--- config.mk ---
export PLATFORM = ihp-sg13g2
export DESIGN_NAME = regfile_req_sequencer
export DESIGN_NICKNAME = d
export VERILOG_FILES = /design/src/rtl/regfile_seq_pkg.sv /design/src/rtl/regfile_req_sequencer_rsp_fifo.sv /design/src/rtl/regfile_req_sequencer.sv
export SDC_FILE = /design/constraint.sdc
export NUM_CORES = 1
export LEC_CHECK = 0
export ABC_AREA = 1
export BUFFER_PORTS_ARGS = -buffer_cell sg13g2_buf_2
export CAP_MARGIN = 30
export CORE_ASPECT_RATIO = 1.4
export CORE_MARGIN = 25
export CORE_UTILIZATION = 40
export CTS_CLUSTER_DIAMETER = 120
export DETAILED_ROUTE_END_ITERATION = 10
export PLACE_DENSITY = 0.61
export SKIP_LAST_GASP = 1
export SYNTH_ARGS = -nofsm -noshare
export SYNTH_HDL_FRONTEND = slang
export SYNTH_HIERARCHICAL = 1
export SYNTH_SLANG_ARGS = --single-unit
--- constraint.sdc ---
create_clock -name clk -period 1.3 [get_ports clk]
set_input_delay 0.065 -clock clk [delete_from_list [all_inputs] [get_ports clk]]
set_output_delay 0.065 -clock clk [all_outputs]
set_load 0.01 [all_outputs]
--- src/rtl/regfile_seq_pkg.sv ---
// regfile_seq_pkg
//   Shared types and defaults for the register file request sequencer.
//   - ADDR_W_DEF / DATA_W_DEF : default address and word widths (8 x 8 file)
//   - prio_e                  : round-robin priority side used by the arbiter
//   - rsp_t                   : one read response (data word + error flag)
package regfile_seq_pkg;

  localparam int ADDR_W_DEF = 3;
  localparam int DATA_W_DEF = 8;

  typedef enum logic {
    PRIO_READ  = 1'b0,
    PRIO_WRITE = 1'b1
  } prio_e;

  typedef struct packed {
    logic [DATA_W_DEF-1:0] data;
    logic                  error;
  } rsp_t;

endpackage

--- src/rtl/regfile_req_sequencer_rsp_fifo.sv ---
// rsp_fifo
//   Synchronous FIFO for read responses. The output is read directly from the
//   head entry, so a push into an empty FIFO becomes visible the next cycle and
//   the head stays stable until it is popped.
//   Ports:
//     clk, resetn       clock, asynchronous active-low reset
//     push, push_item   write one entry (ignored when full)
//     pop, pop_item     remove head entry (ignored when empty); pop_item = head
//     full, empty       status flags
//     count             current occupancy (0..DEPTH)
import regfile_seq_pkg::*;

module rsp_fifo #(
  parameter int  DEPTH  = 4,
  parameter type item_t = rsp_t
) (
  input  logic                       clk,
  input  logic                       resetn,
  input  logic                       push,
  input  item_t                      push_item,
  input  logic                       pop,
  output item_t                      pop_item,
  output logic                       full,
  output logic                       empty,
  output logic [$clog2(DEPTH):0]     count
);

  localparam int PTR_W = $clog2(DEPTH);

  // Pointers carry one extra wrap bit so full and empty can be told apart
  // when the index bits match.
  logic [PTR_W:0] wr_ptr_q, wr_ptr_d;
  logic [PTR_W:0] rd_ptr_q, rd_ptr_d;
  item_t          mem_q [DEPTH];
  logic           push_ok;
  logic           pop_ok;

  always_comb begin
    empty    = (wr_ptr_q == rd_ptr_q);
    full     = (wr_ptr_q[PTR_W] != rd_ptr_q[PTR_W]) &&
               (wr_ptr_q[PTR_W-1:0] == rd_ptr_q[PTR_W-1:0]);
    count    = wr_ptr_q - rd_ptr_q;
    push_ok  = push && !full;
    pop_ok   = pop && !empty;
    wr_ptr_d = push_ok ? wr_ptr_q + (PTR_W+1)'(1) : wr_ptr_q;
    rd_ptr_d = pop_ok  ? rd_ptr_q + (PTR_W+1)'(1) : rd_ptr_q;
    pop_item = mem_q[rd_ptr_q[PTR_W-1:0]];
  end

  always_ff @(posedge clk or negedge resetn) begin
    if (!resetn) begin
      wr_ptr_q <= '0;
      rd_ptr_q <= '0;
    end else begin
      wr_ptr_q <= wr_ptr_d;
      rd_ptr_q <= rd_ptr_d;
    end
  end

  // Storage needs no reset: the pointers alone define which entries are live.
  always_ff @(posedge clk) begin
    if (push_ok) begin
      mem_q[wr_ptr_q[PTR_W-1:0]] <= push_item;
    end
  end

endmodule

--- src/rtl/regfile_req_sequencer.sv ---
// regfile_req_sequencer
//   Front end for a 1RW register file. Round-robin arbitrates a write request
//   channel against a read request channel, issues at most one registered
//   register-file operation per cycle, and collects read data into a
//   credit-protected response FIFO returned in issue order.
//   Ports:
//     clk, resetn                   clock, asynchronous active-low reset
//     w_valid/w_ready/w_addr/w_data write request handshake
//     r_valid/r_ready/r_addr        read request handshake
//     rf_wr/rf_rd/rf_addr/rf_din    registered register-file command
//     rf_dout/rf_error              read data/error, valid the cycle after rf_rd
//     rsp_valid/rsp_ready           response handshake
//     rsp_data/rsp_error            response payload
import regfile_seq_pkg::*;

module regfile_req_sequencer #(
  parameter int ADDR_W    = ADDR_W_DEF,
  parameter int DATA_W    = DATA_W_DEF,
  parameter int RSP_DEPTH = 4
) (
  input  logic              clk,
  input  logic              resetn,
  input  logic              w_valid,
  output logic              w_ready,
  input  logic [ADDR_W-1:0] w_addr,
  input  logic [DATA_W-1:0] w_data,
  input  logic              r_valid,
  output logic              r_ready,
  input  logic [ADDR_W-1:0] r_addr,
  output logic              rf_wr,
  output logic              rf_rd,
  output logic [ADDR_W-1:0] rf_addr,
  output logic [DATA_W-1:0] rf_din,
  input  logic [DATA_W-1:0] rf_dout,
  input  logic              rf_error,
  output logic              rsp_valid,
  input  logic              rsp_ready,
  output logic [DATA_W-1:0] rsp_data,
  output logic              rsp_error
);

  localparam int CRED_W = $clog2(RSP_DEPTH) + 1;

  typedef struct packed {
    logic [DATA_W-1:0] data;
    logic              error;
  } rsp_item_t;

  prio_e             prio_q, prio_d;
  logic              rf_wr_q, rf_wr_d;
  logic              rf_rd_q, rf_rd_d;
  logic [ADDR_W-1:0] rf_addr_q, rf_addr_d;
  logic [DATA_W-1:0] rf_din_q, rf_din_d;
  logic              rd_stage1_q, rd_stage1_d;
  logic [CRED_W-1:0] credits_q, credits_d;

  logic              read_ok;
  logic              grant_w;
  logic              grant_r;
  logic              rsp_pop;
  rsp_item_t         push_item;
  rsp_item_t         head_item;
  logic              fifo_full;
  logic              fifo_empty;
  logic [$clog2(RSP_DEPTH):0] fifo_count;

  // Arbiter and next-state logic
  always_comb begin
    grant_w     = 1'b0;
    grant_r     = 1'b0;
    prio_d      = prio_q;
    // A read only competes while a response slot is guaranteed for it.
    read_ok     = r_valid && (credits_q != '0);

    if (w_valid && read_ok) begin
      if (prio_q == PRIO_READ) begin
        grant_r = 1'b1;
        prio_d  = PRIO_WRITE;
      end else begin
        grant_w = 1'b1;
        prio_d  = PRIO_READ;
      end
    end else if (w_valid) begin
      grant_w = 1'b1;
    end else if (read_ok) begin
      grant_r = 1'b1;
    end

    w_ready     = grant_w;
    r_ready     = grant_r;

    rf_wr_d     = grant_w;
    rf_rd_d     = grant_r;
    rf_addr_d   = grant_w ? w_addr : (grant_r ? r_addr : rf_addr_q);
    rf_din_d    = grant_w ? w_data : rf_din_q;
    // rf_dout is valid one cycle after rf_rd; this stage marks that cycle.
    rd_stage1_d = rf_rd_q;

    rsp_pop     = rsp_valid && rsp_ready;
    credits_d   = credits_q;
    if (grant_r && !rsp_pop) begin
      credits_d = credits_q - CRED_W'(1);
    end else if (!grant_r && rsp_pop) begin
      credits_d = credits_q + CRED_W'(1);
    end

    push_item.data  = rf_dout;
    push_item.error = rf_error;
  end

  always_ff @(posedge clk or negedge resetn) begin
    if (!resetn) begin
      prio_q      <= PRIO_READ;
      rf_wr_q     <= 1'b0;
      rf_rd_q     <= 1'b0;
      rf_addr_q   <= '0;
      rf_din_q    <= '0;
      rd_stage1_q <= 1'b0;
      credits_q   <= CRED_W'(RSP_DEPTH);
    end else begin
      prio_q      <= prio_d;
      rf_wr_q     <= rf_wr_d;
      rf_rd_q     <= rf_rd_d;
      rf_addr_q   <= rf_addr_d;
      rf_din_q    <= rf_din_d;
      rd_stage1_q <= rd_stage1_d;
      credits_q   <= credits_d;
    end
  end

  rsp_fifo #(
    .DEPTH  (RSP_DEPTH),
    .item_t (rsp_item_t)
  ) u_rsp_fifo (
    .clk       (clk),
    .resetn    (resetn),
    .push      (rd_stage1_q),
    .push_item (push_item),
    .pop       (rsp_ready),
    .pop_item  (head_item),
    .full      (fifo_full),
    .empty     (fifo_empty),
    .count     (fifo_count)
  );

  assign rf_wr     = rf_wr_q;
  assign rf_rd     = rf_rd_q;
  assign rf_addr   = rf_addr_q;
  assign rf_din    = rf_din_q;
  assign rsp_valid = !fifo_empty;
  assign rsp_data  = head_item.data;
  assign rsp_error = head_item.error;

  // Every slot is either a free credit, a read in the issue pipeline, or a
  // stored response; the FIFO therefore never sees a push while full.
  a_credit_balance: assert property (@(posedge clk) disable iff (!resetn)
    int'(credits_q) + int'(fifo_count) + int'(rf_rd_q) + int'(rd_stage1_q) == RSP_DEPTH);
  a_no_overflow: assert property (@(posedge clk) disable iff (!resetn)
    !(rd_stage1_q && fifo_full));

endmodule

==> results of run 1 <==
==> state kept, by name, indices dropped and copies added, names as in the netlist <==
name	cells
credits_q	3
rf_addr	3
rf_wr	1
rf_rd	1
u_rsp_fifo/mem_q	36
u_rsp_fifo/wr_ptr_q	3
rd_stage1_q	1
prio_q	1
rf_din	8
u_rsp_fifo/rd_ptr_q	3
==> worst min-delay path by stage <==
| stage | to | cells after the start | start |
|---|---|---|---|
| after global routing | rd_stage1_q$_DFF_PN0_ | 0 | rf_rd$_DFF_PN0_ |
| final | rd_stage1_q$_DFF_PN0_ | 0 | rf_rd$_DFF_PN0_ |
| after global placement | rd_stage1_q$_DFF_PN0_ | 0 | rf_rd$_DFF_PN0_ |
| after detailed placement | rd_stage1_q$_DFF_PN0_ | 0 | rf_rd$_DFF_PN0_ |
| after floorplan | credits_q[0]$_DFFE_PN0P_ | 0 | resetn |
| after CTS | rd_stage1_q$_DFF_PN0_ | 0 | rf_rd$_DFF_PN0_ |
==> area by class of cell <==
cell class / instances / share of cell area
repair buffers: 119 / 0.179
multi-input cells: 219 / 0.290
clock buffers: 17 / 0.0561
tie cells: 36 / 0.0374
clock inverters: 4 / 0.00312
inverters: 15 / 0.0132
flip-flops and latches: 60 / 0.421
==> power groups by stage <==
| stage | logic [mW] | registers (mW) | clock network, mW |
|---|---|---|---|
| 2_1_floorplan | 1.85 | 3.93 | 0 |
| 3_3_place_gp | 2.36 | 3.98 | 0 |
| 3_5_place_dp | 2.40 | 4.00 | 0 |
| 4_1_cts | 2.48 | 3.98 | 1.50 |
| 5_1_grt | 2.81 | 4.06 | 1.58 |
| 6_report | 2.49 | 3.99 | 1.45 |
==> timing repair <==
action,CTS,global route
endpoints found under the hold margin,53,0
hold buffers,28,0
setup endpoints to repair,9,9
gates resized for setup,6,9
==> metal layers <==
| layer | vias to the layer above | routed length (µm) | GRT usage |
|---|---|---|---|
| Metal4 | 0 | 502 | 0.00405 |
| Metal1 | 1390 | - | - |
| Metal3 | 53 | 4590 | 0.0830 |
| Metal2 | 1166 | 6010 | 0.150 |
| Metal5 | - | 0 | 0 |
==> worst max-delay path: cells and delay by family, from the launching register on <==
kind | cells | cell delay (ns)
DFF | 1 | 0.22
AOI/OAI and AO/OA | 2 | 0.17
buffers and inverters | 4 | 0.35
and+or+nand+nor | 1 | 0.06
==> impl_metrics.yaml, run 1 <==
setup_path:
  start_kind: "flip-flop"
  arrival_ns: 1.14
  max_stage_delay_ns: 0.22
  cp.required_ns: 1.24
  r2r-end: "u_rsp_fifo/mem_q[2][7]$_DFFE_PP_"
  reg2reg_slack_ns: 0.13
  timing.critical_path.fanout_max: 7
  reg2regPathDepth: 7
  path_class: "flip-flop to output pin"
  reg2reg_from: "u_rsp_fifo/wr_ptr_q[1]$_DFFE_PN0P_"
  crit_path_top_delay_cell: "dfrbpq_2"
  crit_path_start: "u_rsp_fifo/rd_ptr_q[1]$_DFFE_PN0P_"
  crit_chain: "inv_2, nor2_2, buf_8, buf_1, a22oi_1, o21ai_1, buf_2"
  worstSetupEndpoint: "rsp_data[1]"
  endpoint_kind: "output pin"
finish:
  multi_input_area_um2: 2020
  syn_to_final_growth_pct: 29.0
  layout-drive-gt1-share: 0.191
  layout_common_cells: "92 x nand2_1, 58 x dfrbpq_1, 57 x buf_2, 37 x nand4_1, 36 x tiehi"
  fin_util: 0.525
  layout_commonest_cell: "nand2_1"
  fillers: 785
  diodes: 0
  stdcell_count: 470
  nets: 496
  fin_area_um2: 6990
  ff_latch_area_um2: 2940
grt:
  grtUsageTotal: 0.0575
  grt_overflow_total: 0
  grt_pass1_wl_um: 17200
  grt_max_degree: 17
  antenna_found_initial: 0
  grt_pass1_vias: 2607
drt:
  drt_first_pass_iters: 4
  vias_per_cell: 5.55
  avgRoutedWirePerCell_um: 23.6
  postRouteAntennaNets: 0
  wl_um: 11100
  drt-initial-drc-count: 186
  vias: 2609
  drcViolationCount: 0
logic_synthesis:
  ys_warn_count: 4
  synth_area_um2: 5420
  netlist_instances: 315
  syn_area_per_cell_um2: 17.2
floorplan:
  initial_core_util: 0.407
  rows: 36
  tap_cells: 0
  ios: 53
  die-area_um2: 27900
  fp.dieH_um: 188
  die_w_um: 148
  core_um2: 13300
power:
  p_int_mw: 5.66
  leakage_nw: 436
  vdd_ir_drop_max_v: 0.00985
  p_total_mw: 7.94
  p_comb_frac: 0.314
  power.density_nw_per_um2: 1140
  seqPwrFrac: 0.503
  switchingPower_mw: 2.27
  clkPwrFrac: 0.183
  swShare: 0.286
placement:
  gp_congestion: 0.532
  preCtsSetupSlack_ns: 0.133
  dp_hpwl_um: 8670
  portBuffers: 52
  dpl_cell_area_um2: 6060
  place_inst: 421
sta:
  tightest_slew_ns: 0.228
  fmaxAchievable_mhz: 832
  slew_headroom: 0.909
  setup_slack_ns: 0.0988
  setup-tns-final_ns: 0
  final.period_utilization: 0.924
  setup_viol: 0
  layout_min_cycle_time_ns: 1.20
  hold_viol_final: 0
  finClkSkew_ns: 0.00539
  hold_ws_ns: 0.209
  drv_fanout: 1
  finalMaxSlewViolations: 0
clocking:
  htreeDepth: 4
  postCtsSetupBuffers: 0
  clk_latency_ns: 0.34
  cts_buffers: 17
  cts.sinks: 60
  cts_root_buf: "buf_4"
  tritoncts: "built"
  clk_pin_slew_ns: 0.03
  clock_path_buffers: 2
status:
  outcome: "finished with violations"
  violations: "fanout limit"
min_path:
  hold_path_class: "flip-flop to flip-flop"
job:
  drv_cap: 0
No activity file was read; power rests on OpenSTA's default activity.
==> run 2, diff against run 1 <==
==> constraint.sdc (replaced) <==
create_clock -name clk -period 1.5 [get_ports clk]
set_input_delay 0.15 -clock clk [delete_from_list [all_inputs] [get_ports clk]]
set_output_delay 0.15 -clock clk [all_outputs]
set_load 0.01 [all_outputs]
==> impl_metrics.yaml, run 2 (synthesized netlist as in run 1, its figures left out) <==
status:
  outcome: "finished with violations"
  violations: "fanout limit"
finish:
  fin_util: 0.497
  diodes: 0
  ff_latch_area_um2: 2940
  multi_input_area_um2: 2020
  nets: 474
  layout-drive-gt1-share: 0.188
  layout_commonest_cell: "nand2_1"
  largest_register_ffs: 36
  fillers: 792
  syn_to_final_growth_pct: 22.3
  layout_common_cells: "93 x nand2_1, 59 x dfrbpq_1, 57 x buf_2, 37 x nand4_1, 36 x tiehi"
setup_path:
  timing.critical_path.fanout_max: 6
  arrival_ns: 1.22
  start_kind: "flip-flop"
  endpoint_kind: "output pin"
  r2r-end: "u_rsp_fifo/mem_q[3][1]$_DFFE_PP_"
  path_class: "flip-flop to output pin"
  cp.required_ns: 1.35
  reg2regPathDepth: 7
  reg2reg_slack_ns: 0.22
  reg2reg_from: "u_rsp_fifo/wr_ptr_q[1]$_DFFE_PN0P_"
drt:
  wl_um: 10700
  drt-initial-drc-count: 159
  drt_first_pass_iters: 4
  drcViolationCount: 0
  vias_per_cell: 5.59
  vias: 2503
  postRouteAntennaNets: 0
  avgRoutedWirePerCell_um: 23.8
grt:
  antenna_found_initial: 0
  grt_use_metal2: 0.138
  grt_pass1_vias: 2468
  use_metal3: 0.0788
  grt_overflow_total: 0
  grtUsageTotal: 0.0538
  grt_pass1_wl_um: 16200
  metal4_usage: 0.00502
  grt_max_degree: 17
  top_usage_layer: "Metal2"
sta:
  tightest_slew_ns: 0.275
  setup-tns-final_ns: 0
  layout_min_cycle_time_ns: 1.37
  rsz0062_at_grt: "false"
  hold_viol_final: 0
  drv_fanout: 1
  setup_viol: 0
  slew_headroom: 0.890
  finClkSkew_ns: 0.00451
  finalMaxSlewViolations: 0
  final.period_utilization: 0.913
  fmaxAchievable_mhz: 730
floorplan:
  die-area_um2: 27900
  initial_core_util: 0.407
  rows: 36
  fp.dieH_um: 188
  core_um2: 13300
  ios: 53
  tap_cells: 0
  die_w_um: 148
clocking:
  tritoncts: "built"
  cts_root_buf: "buf_4"
  clk_latency_ns: 0.33
  clock_path_buffers: 2
  cts_buffers: 17
  htreeDepth: 4
  clk_pin_slew_ns: 0.03
  cts.sinks: 60
placement:
  dp_hpwl_um: 8400
  gp_congestion: 0.534
  portBuffers: 52
min_path:
  min_path_cells: 3
  hold_path_class: "input pin to flip-flop"
  hp-start: "r_addr[0]"
  hold_end: "rf_addr[0]$_DFFE_PN0P_"
power:
  p_int_mw: 4.83
  switchingPower_mw: 1.92
  p_comb_frac: 0.302
  swShare: 0.284
  clkPwrFrac: 0.186
  power.density_nw_per_um2: 1020
  leakage_nw: 454
  seqPwrFrac: 0.512
  vdd_ir_drop_max_v: 0.0117
job:
  drv_cap: 0
-- run 2: timing repair --
item / 4_1_cts / 5_1_grt
setup endpoints to repair: 9 / 8
hold buffers: 2 / 8
pin swaps: 0 / 1
gates resized for setup: 3 / 5
hold endpoints to repair: 2 / 8
setup buffers: 0 / 3
-- run 2: per-layer routing --
metal | routed length [µm] | vias up | share of wire
Metal5 | 1 | - | 0.000094
Metal4 | 624 | 2 | 0.059
Metal3 | 4350 | 72 | 0.41
Metal2 | 5680 | 1085 | 0.53
Metal1 | - | 1344 | -
-- run 2: critical path: stages (launching register included) --
cell      delay, ns
dfrbpq_2       0.22
buf_4          0.12
buf_2          0.11
inv_1          0.08
buf_2          0.12
nor2_1         0.06
o21ai_1        0.08
buf_2          0.10
-- run 2: cell type report --
type                    count  share of cell area
clock inverters             4             0.00329
clock buffers              17              0.0591
tie cells                  36              0.0394
flip-flops and latches     60               0.444
repair buffers             97               0.137
multi-input cells         219               0.305
inverters                  15              0.0126
-- run 2: per-stage QoR --
stage          instances  hold slack (ns)  cell area (µm²)  power [mW]  setup WS, ns
5_1_grt              448          0.00304             6630        7.18      0.000422
6_report             448           0.0195             6630        6.75         0.130
3_3_place_gp         414            0.206             6010        5.44         0.253
4_1_cts              437         0.000665             6460        6.77       0.00476
2_1_floorplan        350            0.217             5670        5.01         0.525
3_5_place_dp         414            0.201             6010        5.48         0.238
-- run 2: power groups by stage --
| stage | Sequential [mW] | Combinational (mW) | Clock [mW] |
|---|---|---|---|
| finish | 3.46 | 2.04 | 1.25 |
| global route | 3.52 | 2.31 | 1.35 |
| CTS | 3.46 | 2.03 | 1.29 |
| detailed placement | 3.47 | 2.00 | 0 |
| global placement | 3.46 | 1.98 | 0 |
| floorplan | 3.41 | 1.61 | 0 |
-- run 2: worst max-delay path by stage --
stage	from	end	slack (ns)
2_1_floorplan	u_rsp_fifo/rd_ptr_q[0]$_DFFE_PN0P_	credits_q[0]$_DFFE_PN0P_	0.52
3_3_place_gp	u_rsp_fifo/rd_ptr_q[0]$_DFFE_PN0P_	rsp_data[0]	0.25
3_5_place_dp	u_rsp_fifo/rd_ptr_q[0]$_DFFE_PN0P_	rsp_error	0.24
4_1_cts	u_rsp_fifo/rd_ptr_q[0]$_DFFE_PN0P_	rsp_data[2]	0.005
5_1_grt	u_rsp_fifo/rd_ptr_q[0]$_DFFE_PN0P_	rsp_data[7]	0.0004
6_report	u_rsp_fifo/rd_ptr_q[0]$_DFFE_PN0P_	rsp_error	0.13
==> run 3, diff against run 2 <==
--- a/config.mk
+++ b/config.mk
@@ -10,10 +10,10 @@
 export CAP_MARGIN = 30
 export CORE_ASPECT_RATIO = 1.4
 export CORE_MARGIN = 25
-export CORE_UTILIZATION = 40
+export CORE_UTILIZATION = 59
 export CTS_CLUSTER_DIAMETER = 120
 export DETAILED_ROUTE_END_ITERATION = 10
-export PLACE_DENSITY = 0.61
+export PLACE_DENSITY = 0.85
 export SKIP_LAST_GASP = 1
 export SYNTH_ARGS = -nofsm -noshare
 export SYNTH_HDL_FRONTEND = slang
==> impl_metrics.yaml, run 3 (synthesized netlist as in run 1, its figures left out) <==
setup_path:
  crit_path_top_delay_cell: "dfrbpq_1"
  cp.required_ns: 1.35
  start_kind: "flip-flop"
  arrival_ns: 1.23
  max_stage_delay_ns: 0.23
  crit_chain: "inv_1, nor2_1, buf_1, a22oi_1, o21ai_1, buf_2"
  timing.critical_path.fanout_max: 8
  path_class: "flip-flop to output pin"
  endpoint_kind: "output pin"
status:
  outcome: "finished with violations"
  violations: "fanout limit"
finish:
  layout-drive-gt1-share: 0.180
  fin_area_um2: 6590
  nets: 470
  fillers: 382
  ff_latch_area_um2: 2940
  multi_input_area_um2: 2020
  stdcell_count: 444
  largest_register_ffs: 36
  syn_to_final_growth_pct: 21.6
  diodes: 0
  layout_commonest_cell: "nand2_1"
  layout_common_cells: "93 x nand2_1, 60 x dfrbpq_1, 54 x buf_2, 37 x nand4_1, 36 x tiehi"
drt:
  vias: 2645
  drt-initial-drc-count: 260
  postRouteAntennaNets: 0
  drcViolationCount: 0
  vias_per_cell: 5.96
  avgRoutedWirePerCell_um: 25.5
  drt_first_pass_iters: 4
  wl_um: 11300
clocking:
  cts.sinks: 60
  clk_latency_ns: 0.33
  htreeDepth: 4
  clk_pin_slew_ns: 0.03
  tritoncts: "built"
  cts_buffers: 17
  clock_path_buffers: 2
  cts_root_buf: "buf_4"
floorplan:
  ios: 53
  die-area_um2: 21400
  fp.dieH_um: 163
  rows: 29
  die_w_um: 131
  tap_cells: 0
  initial_core_util: 0.617
  core_um2: 8790
power:
  leakage_nw: 182
  power.density_nw_per_um2: 1030
  vdd_ir_drop_max_v: 0.0295
grt:
  antenna_found_initial: 0
  grt_pass1_wl_um: 16600
  grt_overflow_total: 0
  grt_max_degree: 17
  grt_pass1_vias: 2465
  grtUsageTotal: 0.0727
placement:
  portBuffers: 52
  place_inst: 410
  dpl_cell_area_um2: 5980
  preCtsSetupSlack_ns: 0.160
  gp_congestion: 0.523
  dp_hpwl_um: 8810
sta:
  layout_min_cycle_time_ns: 1.38
  rsz0062_at_grt: "true"
  slew_headroom: 0.903
  drv_fanout: 1
  finClkSkew_ns: 0.00285
  fmaxAchievable_mhz: 722
  hold_viol_final: 0
  setup_viol: 0
  tightest_slew_ns: 0.243
  setup_slack_ns: 0.115
  finalMaxSlewViolations: 0
  final.period_utilization: 0.923
min_path:
  hold_path_class: "input pin to flip-flop"
job:
  drv_cap: 0
==> run 3: repair_timing <==
action	CTS	global route
setup buffers	0	3
hold endpoints to repair	2	8
gates resized for setup	0	2
hold buffers	2	8
setup endpoints to repair	0	8
==> run 3: metrics by stage <==
| stage | power [mW] | hold slack, ns | setup TNS (ns) | util |
|---|---|---|---|---|
| after floorplan | 5.01 | 0.217 | 0 | - |
| after global placement | 5.39 | 0.196 | 0 | 0.680 |
| after CTS | 6.76 | 0.000135 | 0 | 0.731 |
| final | 6.79 | 0.0190 | 0 | 0.750 |
| after detailed placement | 5.48 | 0.205 | 0 | 0.680 |
| after global routing | 7.17 | -0.00211 | -0.00971 | 0.750 |
==> run 3: worst max-delay path, delay by kind of cell (launching register included) <==
family,cells,cell delay [ns]
buffers and inverters,3,0.40
DFF,1,0.23
AOI/OAI and AO/OA,2,0.20
and+or+nand+nor,1,0.09
==> run 3: area by class of cell <==
type | count | area share
clock inverter | 4 | 0.00330
multi-input combinational | 219 | 0.306
tie | 36 | 0.0397
inverter | 15 | 0.0129
clock buffer | 17 | 0.0595
sequential | 60 | 0.446
timing repair buffer | 93 | 0.132
==> run 3: path summary, 6_finish.rpt <==
check | start | endpoint | slack, ns | cells after the start
setup / recovery | u_rsp_fifo/rd_ptr_q[1]$_DFFE_PN0P_ | rsp_data[5] | 0.12 | 6
hold / removal | w_addr[1] | rf_addr[1]$_DFFE_PN0P_ | 0.02 | 3
setup reg to reg | u_rsp_fifo/rd_ptr_q[0]$_DFFE_PN0P_ | u_rsp_fifo/mem_q[2][4]$_DFFE_PP_ | 0.19 | 8
hold reg to reg | rf_rd$_DFF_PN0_ | rd_stage1_q$_DFF_PN0_ | 0.21 | 0
max in group asynchronous | resetn | rf_din[7]$_DFFE_PN0P_ | 0.85 | 3
min in group asynchronous | resetn | prio_q$_DFFE_PN0P_ | 0.37 | 2
==> run 3: metal layers <==
layer / track usage / routed length (µm) / vias to the layer above
Metal5: 0 / 1 / -
Metal4: 0.00802 / 1050 / 2
Metal3: 0.0911 / 4080 / 129
Metal2: 0.208 / 6190 / 1175
Metal1: - / - / 1339
==> run 3: report_power, final <==
| part | total (mW) | internal (mW) | switching, mW |
|---|---|---|---|
| Combinational | 2.05 | 0.832 | 1.22 |
| Sequential | 3.49 | 3.17 | 0.321 |
| Clock | 1.25 | 0.810 | 0.438 |
